**src/rtl/nes_poll_reader.sv**
```systemverilog
// Host-side NES controller poller: frames a latch pulse and eight sclk half-periods
// per poll tick, deserializes the active-low serial stream and publishes button bits.
module nes_poll_reader #(
  parameter int POLL_CYCLES  = 833333,
  parameter int LATCH_CYCLES = 600,
  parameter int HALF_CYCLES  = 300
) (
  input  logic       clk,
  input  logic       reset,
  input  logic       en,
  input  logic       data_in,
  output logic       latch,
  output logic       sclk,
  output logic [7:0] buttons,
  output logic       valid,
  output logic       changed
);

  localparam int PW   = $clog2(POLL_CYCLES);
  localparam int TMAX = (LATCH_CYCLES > HALF_CYCLES) ? LATCH_CYCLES : HALF_CYCLES;
  localparam int TW   = $clog2(TMAX);
  localparam logic [PW-1:0] POLL_LAST  = PW'(POLL_CYCLES - 1);
  localparam logic [TW-1:0] LATCH_LAST = TW'(LATCH_CYCLES - 1);
  localparam logic [TW-1:0] HALF_LAST  = TW'(HALF_CYCLES - 1);

  typedef enum logic [2:0] {S_IDLE, S_LATCH, S_LOW, S_HIGH, S_DONE} state_t;

  state_t          state, state_nxt;
  logic [PW-1:0]   poll_cnt;
  logic [TW-1:0]   tmr, tmr_nxt;
  logic [2:0]      idx, idx_nxt;
  logic [7:0]      shift, shift_nxt;
  logic            din_p0, din_p1;
  logic            tick;
  logic            publish;

  assign tick = (poll_cnt == POLL_LAST);

  // Stage p0/p1: two-flop synchronizer on the controller's serial output
  always_ff @(posedge clk or negedge reset) begin
    if (!reset) begin
      din_p0 <= 1'b1;
      din_p1 <= 1'b1;
    end else begin
      din_p0 <= data_in;
      din_p1 <= din_p0;
    end
  end

  always_ff @(posedge clk or negedge reset) begin
    if (!reset) begin
      poll_cnt <= '0;
    end else if (tick) begin
      poll_cnt <= '0;
    end else begin
      poll_cnt <= poll_cnt + 1'b1;
    end
  end

  always_comb begin
    state_nxt = state;
    tmr_nxt   = tmr + 1'b1;
    idx_nxt   = idx;
    shift_nxt = shift;
    publish   = 1'b0;
    case (state)
      S_IDLE: begin
        tmr_nxt = '0;
        if (tick && en) state_nxt = S_LATCH;
      end
      S_LATCH: begin
        if (tmr == LATCH_LAST) begin
          tmr_nxt   = '0;
          idx_nxt   = '0;
          state_nxt = S_LOW;
        end
      end
      S_LOW: begin
        if (tmr == HALF_LAST) begin
          tmr_nxt        = '0;
          shift_nxt[idx] = din_p1;
          if (idx == 3'd7) begin
            publish   = 1'b1;
            state_nxt = S_DONE;
          end else begin
            state_nxt = S_HIGH;
          end
        end
      end
      S_HIGH: begin
        if (tmr == HALF_LAST) begin
          tmr_nxt   = '0;
          idx_nxt   = idx + 1'b1;
          state_nxt = S_LOW;
        end
      end
      S_DONE: begin
        tmr_nxt   = '0;
        state_nxt = S_IDLE;
      end
      default: begin
        tmr_nxt   = '0;
        state_nxt = S_IDLE;
      end
    endcase
  end

  // Outputs are registered from the next state so they line up with the state itself
  always_ff @(posedge clk or negedge reset) begin
    if (!reset) begin
      state   <= S_IDLE;
      tmr     <= '0;
      idx     <= '0;
      shift   <= '0;
      latch   <= 1'b0;
      sclk    <= 1'b0;
      valid   <= 1'b0;
      changed <= 1'b0;
      buttons <= 8'h00;
    end else begin
      state   <= state_nxt;
      tmr     <= tmr_nxt;
      idx     <= idx_nxt;
      shift   <= shift_nxt;
      latch   <= (state_nxt == S_LATCH);
      sclk    <= (state_nxt == S_HIGH);
      valid   <= publish;
      changed <= publish && ((~shift_nxt) != buttons);
      if (publish) buttons <= ~shift_nxt;
    end
  end

endmodule

```
**config.mk**
```make
export PLATFORM = asap7
export DESIGN_NAME = nes_poll_reader
export DESIGN_NICKNAME = d
export VERILOG_FILES = /design/src/rtl/nes_poll_reader.sv
export SDC_FILE = /design/constraint.sdc
export NUM_CORES = 1
export LEC_CHECK = 0
export BUFFER_PORTS_ARGS = -buffer_cell BUFx2_ASAP7_75t_R
export CORE_ASPECT_RATIO = 1.1
export CORE_MARGIN = 1.5
export CORE_UTILIZATION = 34
export CORNER = BC
export CTS_CLUSTER_DIAMETER = 8
export CTS_CLUSTER_SIZE = 12
export DETAILED_ROUTE_END_ITERATION = 10
export HOLD_SLACK_MARGIN = 10.0
export PLACE_DENSITY = 0.59
export SLEW_MARGIN = 20
export SYNTH_ARGS = -nofsm -noshare
export SYNTH_HDL_FRONTEND = slang
export SYNTH_SLANG_ARGS = --single-unit
```
**constraint.sdc**
```tcl
# times in ps, capacitances in fF
create_clock -name clk -period 300 [get_ports clk]
set_input_delay 60 -clock clk [delete_from_list [all_inputs] [get_ports clk]]
set_output_delay 60 -clock clk [all_outputs]
set_load 1 [all_outputs]
```
Word level (Yosys, flattened, before mapping)
Cells that the tools add are included.

cells by class
  eq/ne operators = 12
  reduce and logical (&&, ||, !) cells = 7
  magnitude comparators = 2
  mux-type cells = 21
  $add $sub $neg = 3
  bitwise logic cells = 1

operators by type and width
  cell                     count
  $mux W3                  7
  $add A20 B1 Y20 const B  1
  $eq A20 B20 Y1 const B   1
  $mux W10                 2
  $mux W20                 1
  $pmux W10 S2             1
  $mux W8                  2
  $pmux W3 S4              1
  $add A10 B1 Y10 const B  1
  $eq A10 B10 Y1 const B   1
  $eq A10 B9 Y1 const B    1
  $eq A3 B2 Y1 const B     3
  $bwmux W8                1
  $ne A8 B8 Y1             1
  $not A8 Y8               1
  $eq A3 B1 Y1 const B     2
  $pmux W3 S2              1
  $lt A3 B4 Y1 const B     1
  $mux W1                  4
  $ne A2 B2 Y1 const B     2
  $add A3 B1 Y3 const B    1
  $demux W1 S3             1
  $eq A3 B3 Y1 const B     1
  $ge A3 B1 Y1 const B     1
  5 further kinds          7

word-level totals
  word-level logic and storage cells = 58
  bits in registers = 58

Longest topological paths before layout
Gate-level depths: netlist of run 1.

  depth in word-level cells = 10
  gate-level depth with buffers = 8
  depth with buffers taken out = 7

Least setup slack after synthesis of run 1
No wires, ideal clock.

  kind = register -> register
  from = register poll_cnt[1]
  to = register poll_cnt[19]
  arrival time = 286.9 ps
  cell stages (with the launch flop) = 8
  path buffers = 0
  slack = -1.6 ps
  setup time = 14.6 ps
  cell sequence = DFFASRHQNx1 > OR5x1 > OR5x1 > OR5x1 > OR4x2 > OR3x2 > XOR2x2 > AND2x2

on the way
  longest elaborated chain between the ends = 2

RTL lines
  what                                               RTL line  RTL
  start, declared                                    29        logic [PW-1:0] poll_cnt;
  start signal, assigned                             56        poll_cnt <= poll_cnt + 1'b1;
  $add A20 B1 Y20 or $eq A20 B20 Y1 (tied branches)  56, 37
  $mux W20 *                                         53        end else if (tick) begin

Every way passes the cells marked *; elsewhere a longest branch is shown, timed or not.
A chain may end at the register's enable or synchronous reset.

Final worst setup path of run 1
Same ends and word-level chain as after synthesis.

==> flow_metrics.py, run 1 <==
metrics = {
    "status": {
        "status": "completed",
    },
    "clock_network": {
        "cts_tree": "built",
        "cts.sinks": 57,
        "clk_latency_ps": 46,
        "clockBufferDepth": 2,
        "htreeDepth": 3,
        "cts_resized": 0,
        "clk_pin_slew_ps": 16,
        "cts_buffers": 9,
        "ctsRootBufferMaster": "BUFx4",
    },
    "global_routing": {
        "gr-usage-m2_pct": 10.04,
        "grt_max_degree": 37,
        "grt_first_pass_wirelength_um": 1195,
        "use_m3_pct": 9.120,
        "grt_pass1_vias": 2489,
        "groute.usage.overall_pct": 4.551,
        "busiest_layer": "M2",
        "m4_usage_pct": 1.031,
        "overflow": 0,
    },
    "routing": {
        "first_pass_iters": 2,
        "routed-wl-m4_um": 34,
        "routed-via-count": 2700,
        "vias_per_cell": 6.054,
        "drtIter0Drc": 64,
        "wl_um": 726,
        "m2_length_um": 296,
        "antenna_left": 0,
        "drcViolationCount": 0,
        "dr_wl_m3_um": 371,
        "drt-wirelength-per-cell_um": 1.628,
    },
    "finish": {
        "drive_gt1_share_pct": 28.33,
        "utilization_pct": 41.25,
        "stdcell_area_um2": 51.21,
        "n_antenna_cell": 0,
        "area_growth_pct": 19.01,
        "nets": 359,
        "instances_no_fill": 446,
    },
    "setup_path": {
        "timing.rr.start": "poll_cnt[1]$_DFF_PN0_",
        "critPathKind": "flip-flop to flip-flop",
        "cp_common_cell": "OR5x1",
        "critPathCaptureType": "flip-flop",
        "rr_endpoint": "poll_cnt[19]$_DFF_PN0_",
        "worst_ep_arrival_time_ps": 307,
        "cp_data_required_time_ps": 333,
        "worstRegToRegCells": 7,
        "max_stage_delay_ps": 55,
        "cp_cell_sequence": "OR5x1 > OR5x1 > OR5x1 > OR4x2 > OR3x2 > XOR2x2 > AND2x2",
        "start_kind": "flip-flop",
        "worst-path-max-fanout": 5,
        "cpMaxStageDelayCell": "DFFASRHQNx1",
        "r2r_slack_ps": 26,
    },
    "power": {
        "clockPowerShare_pct": 59.7,
        "pwr-share-seq_pct": 36.9,
        "swShare_pct": 28.59,
        "leakage_nw": 25.02,
        "p_per_area_nw_per_um2": 8613,
        "comb_power_share_pct": 3.5,
        "p_switching_mw": 0.1261,
        "total_power_mw": 0.4410,
        "power.internal_mw": 0.3149,
        "ir_drop_mv": 4.347,
    },
    "placement": {
        "dp_cells": 429,
        "place_ws_ps": 29.10,
        "dp_hpwl_um": 523.7,
        "place.gp.congestion": 0.5229,
        "portBuffers": 15,
        "postPlaceCellArea_um2": 49.16,
    },
    "sta": {
        "holdWs_ps": 21.34,
        "fin_worst_skew_ps": 2.841,
        "fin_crit_sh_pct": 91.30,
        "maxSlewViolCount": 0,
        "fin_ws_ps": 26.11,
        "fmax_mhz": 3651,
        "rsz0062_at_grt": "no",
        "final-hold-violation-count": 0,
        "setup_viol": 0,
        "period_minus_slack_ps": 273.9,
        "tightest_slew_ps": 86.07,
        "relSlewSlack_pct": 73.10,
        "fin_tns_setup_ps": 0,
    },
    "logic_synthesis": {
        "ys.flop_type": "DFFASRHQNx1",
        "synth.area.top_cells": "DFFASRHQNx1, OR3x1, XNOR2x2",
        "synth.distinct_cells": 29,
        "synth_area_leader_cell": "DFFASRHQNx1",
        "syn_area_um2": 43.03,
        "ys_seq_area_share_pct": 50.22,
        "syn_avg_cell_area_um2": 0.1576,
        "synth_top_area_share_pct": 50.22,
        "synth_cells": 273,
        "yosysWarnings": 1,
        "async_reset_ff_share_pct": 100.0,
        "ys_ff_latch": 57,
    },
    "min_path": {
        "hp-class": "primary input to asynchronous set/reset pin",
    },
    "floorplanning": {
        "rows": 43,
        "initial_core_util_pct": 34.66,
        "core_um2": 124.1,
        "ioPinCount": 16,
        "die_w_um": 13.73,
        "dieArea_um2": 203.1,
        "die_h_um": 14.80,
    },
    "job": {
        "drv_cap": 0,
    },
}
[cell usage after synthesis (3+ instances only)]
cell	instances
OR2x2	11
XOR2x2	9
OR5x1	4
AND3x1	17
AOI21x1	10
AND4x1	7
OA21x2	8
BUFx2	8
OA31x2	7
OR3x1	19
OAI21x1	13
OR4x1	7
XNOR2x2	10
INVx1	31
NAND2x1	18
AND2x2	9
DFFASRHQNx1	57
AO21x1	10
OR3x4	3
[worst max-delay path, delay by kind of cell (launching register included)]
family	cells	cell delay (ps)
flip-flops	1	55
XOR/XNOR	1	24
AND/OR/NAND/NOR	6	181
[cell type report]
class	count	area, µm²
clock buffers	13	1.735
well taps	86	2.508
repair buffers	23	1.837
fillers	639	72.93
tie cells	57	2.493
flip-flops and latches	57	21.61
multi-input cells	176	19.44
inverters	31	1.356
clock inverters	3	0.2333
[layout by cell type, fill, tap and decap left out, types with 3 or more instances in the layout]
cell         synthesis  final
AOI21x1             10     10
INVx1               31     31
AND4x1               7      7
OA21x2               8      8
AND2x2               9      9
OR4x1                7      7
TIEHIx1              1     57
BUFx2                8     16
NAND2x1             18     18
OAI21x1             13     13
AO21x1              10     10
BUFx3                0      6
XOR2x2               9      9
OR2x2               11     11
OA31x2               7      7
XNOR2x2             10     10
OR3x1               19     19
OR5x1                4      4
OR3x4                3      3
AND3x1              17     17
BUFx4                0      9
DFFASRHQNx1         57     57
[metal layers]
layer / up-vias / part of all wire (%)
M1: 1041 / -
M5: 0 / 3.3
M7: - / 0
M4: 19 / 4.7
M6: 0 / 0
M2: 1551 / 41
M3: 89 / 51
[timing repair]
action,4_1_cts,5_1_grt
hold buffers,0,1
hold endpoints to repair,0,1
setup buffers,0,0
setup endpoints to repair,0,0
[flip-flops by register name, indices dropped and copies added (netlist names)]
name      flops
shift         8
changed       1
idx           3
din_p1        1
din_p0        1
state         3
tmr          10
poll_cnt     20
sclk          1
latch         1
buttons       8
[worst max-delay path by stage]
stage,cells after the start,slack (ps),start,endpoint
after floorplan,7,4,poll_cnt[0]$_DFF_PN0_,poll_cnt[19]$_DFF_PN0_
after global placement,7,32,poll_cnt[1]$_DFF_PN0_,poll_cnt[19]$_DFF_PN0_
after detailed placement,7,29,poll_cnt[1]$_DFF_PN0_,poll_cnt[19]$_DFF_PN0_
after CTS,7,27,poll_cnt[1]$_DFF_PN0_,poll_cnt[19]$_DFF_PN0_
after global routing,7,22,poll_cnt[1]$_DFF_PN0_,poll_cnt[19]$_DFF_PN0_
final,7,26,poll_cnt[1]$_DFF_PN0_,poll_cnt[19]$_DFF_PN0_
[cells by family after synthesis]
group	Yosys count	synth area share, %
AO/OA/AOI/OAI	51	14.61
flip-flops	57	50.22
AND/OR/NAND/NOR	106	23.48
XOR/XNOR	19	7.082
buffers and inverters	39	4.507
other	1	0.1017
[power groups by stage]
| stage | registers (mW) | logic, mW | clock network, mW |
|---|---|---|---|
| 2_1_floorplan | 0.167 | 0.00742 | 0 |
| 3_3_place_gp | 0.167 | 0.0148 | 0 |
| 3_5_place_dp | 0.167 | 0.0149 | 0 |
| 4_1_cts | 0.163 | 0.0149 | 0.266 |
| 5_1_grt | 0.162 | 0.0166 | 0.276 |
| 6_report | 0.163 | 0.0153 | 0.263 |
Note: power is estimated with default switching activity, not from simulation.
==> run 2, diff against run 1 <==
Settings changed: CORE_ASPECT_RATIO 1.1 to 0.75.
==> run 2 against run 1 <==
Net effect: clock power about the same; setup slack got worse by 7.5 ps; total power increased by 0.19%; first-iteration DRC count decreased by 55%; hold slack improved by 2.8 ps; core utilization increased by 0.35 points; register-to-register slack got worse by 7 ps; wire length increased by 1.8%; die area increased by 0.31%; critical path type unchanged.
==> flow_metrics.py, run 2 (synthesis gave the netlist of run 1 again) <==
metrics = {
    "sta": {
        "maxSlewViolCount": 0,
        "fmax_mhz": 3554,
        "fin_ws_ps": 18.63,
        "fin_crit_sh_pct": 93.79,
        "holdWs_ps": 24.18,
        "setup_viol": 0,
        "final-hold-violation-count": 0,
        "rsz0062_at_grt": "no",
        "fin_tns_setup_ps": 0,
        "relSlewSlack_pct": 68.58,
        "tightest_slew_ps": 100.5,
        "period_minus_slack_ps": 281.4,
        "fin_worst_skew_ps": 3.333,
    },
    "setup_path": {
        "r2r_slack_ps": 19,
        "critPathKind": "flip-flop to flip-flop",
        "rr_endpoint": "poll_cnt[19]$_DFF_PN0_",
        "start_kind": "flip-flop",
        "cp_data_required_time_ps": 334,
        "cp-startpoint": "poll_cnt[3]$_DFF_PN0_",
        "worst-path-max-fanout": 4,
        "worstRegToRegCells": 7,
        "timing.rr.start": "poll_cnt[3]$_DFF_PN0_",
        "worst_ep_arrival_time_ps": 316,
        "endpoint": "poll_cnt[19]$_DFF_PN0_",
        "critPathCaptureType": "flip-flop",
    },
    "clock_network": {
        "clk_pin_slew_ps": 17,
        "cts_buffers": 9,
        "clockBufferDepth": 2,
        "cts_tree": "built",
        "ctsRootBufferMaster": "BUFx4",
        "htreeDepth": 3,
        "cts.sinks": 57,
        "cts_setup_buffers": 0,
        "clk_latency_ps": 46,
    },
    "placement": {
        "place_ws_ps": 20.91,
        "dp_cells": 416,
        "portBuffers": 15,
        "place.gp.congestion": 0.5203,
        "postPlaceCellArea_um2": 48.90,
        "dp_hpwl_um": 539.1,
    },
    "routing": {
        "wl_um": 739,
        "drt-wirelength-per-cell_um": 1.707,
        "routed-via-count": 2767,
        "drcViolationCount": 0,
        "antenna_left": 0,
        "vias_per_cell": 6.390,
        "first_pass_iters": 3,
        "drtIter0Drc": 29,
    },
    "finish": {
        "fill_cells": 623,
        "nets": 362,
        "drive_gt1_share_pct": 28.93,
        "instances_no_fill": 433,
        "utilization_pct": 41.60,
        "final_cell_mix": "DFFASRHQNx1, TIEHIx1, INVx1, OR3x1, NAND2x1",
        "area_growth_pct": 18.40,
        "top_register": "poll_cnt",
        "stdcell_area_um2": 50.94,
        "largestRegisters": "poll_cnt x20, tmr x10",
        "largest_reg_flops": 20,
        "n_antenna_cell": 0,
    },
    "floorplanning": {
        "ioPinCount": 16,
        "die_w_um": 15.99,
        "dieArea_um2": 203.7,
        "initial_core_util_pct": 35.13,
        "rows": 35,
        "core_um2": 122.5,
        "die_h_um": 12.74,
    },
    "job": {
        "drv_cap": 0,
    },
    "global_routing": {
        "grt_max_degree": 30,
        "groute.usage.overall_pct": 4.709,
        "grt_pass1_vias": 2569,
        "overflow": 0,
        "grt_first_pass_wirelength_um": 1246,
    },
    "status": {
        "status": "completed",
    },
    "min_path": {
        "hp-class": "primary input to flip-flop",
    },
    "power": {
        "leakage_nw": 25.34,
        "ir_drop_mv": 3.177,
        "total_power_mw": 0.4418,
        "p_per_area_nw_per_um2": 8673,
    },
}
[run 2: layout make-up]
cell class | count | area (µm²) | share of cell area (%)
sequential | 57 | 21.61 | 42.42
multi-input combinational | 176 | 19.44 | 38.15
timing repair buffer | 26 | 2.041 | 4.007
clock buffer | 13 | 1.735 | 3.406
inverter | 31 | 1.356 | 2.662
tap | 70 | 2.041 | 4.007
clock inverter | 3 | 0.2333 | 0.4579
tie | 57 | 2.493 | 4.894
[run 2: worst max-delay path, cell delays in order, from the launching register on]
cell and delay (ps):
DFFASRHQNx1 53, OR5x1 38, OR5x1 42, OR5x1 33
OR4x2 37, OR3x2 27, XOR2x2 24, AND2x2 14
[run 2: power by group]
| group | switching [mW] | total [mW] | internal [mW] |
|---|---|---|---|
| clock | 0.113 | 0.264 | 0.151 |
| sequential | 0.000688 | 0.162 | 0.162 |
| combinational | 0.0132 | 0.0153 | 0.00216 |
[run 2: how the worst min path moves through the flow]
stage | from | end | slack (ps) | cells after the start
final | data_in | din_p0$_DFF_PN1_ | 24 | 2
after global routing | data_in | din_p0$_DFF_PN1_ | 21 | 2
after CTS | data_in | din_p0$_DFF_PN1_ | 11 | 1
after detailed placement | din_p0$_DFF_PN1_ | din_p1$_DFF_PN1_ | 31 | 1
after global placement | din_p0$_DFF_PN1_ | din_p1$_DFF_PN1_ | 31 | 1
after floorplan | din_p0$_DFF_PN1_ | din_p1$_DFF_PN1_ | 31 | 1
[run 2: routing by layer]
metal  wire length (µm)  up-vias  GRT usage, %
M1                    -     1047             -
M7                    0        -             0
M2                  334     1620         11.37
M6                    0        0             0
M3                  342       81         8.463
M5                   19        0         1.559
M4                   44       19         1.761
[run 2: what timing repair did]
item                                    in CTS  in global routing
endpoints found under the setup margin       0                  0
resized for setup                            0                  0
hold buffers                                 0                  1
hold endpoints to repair                     0                  1
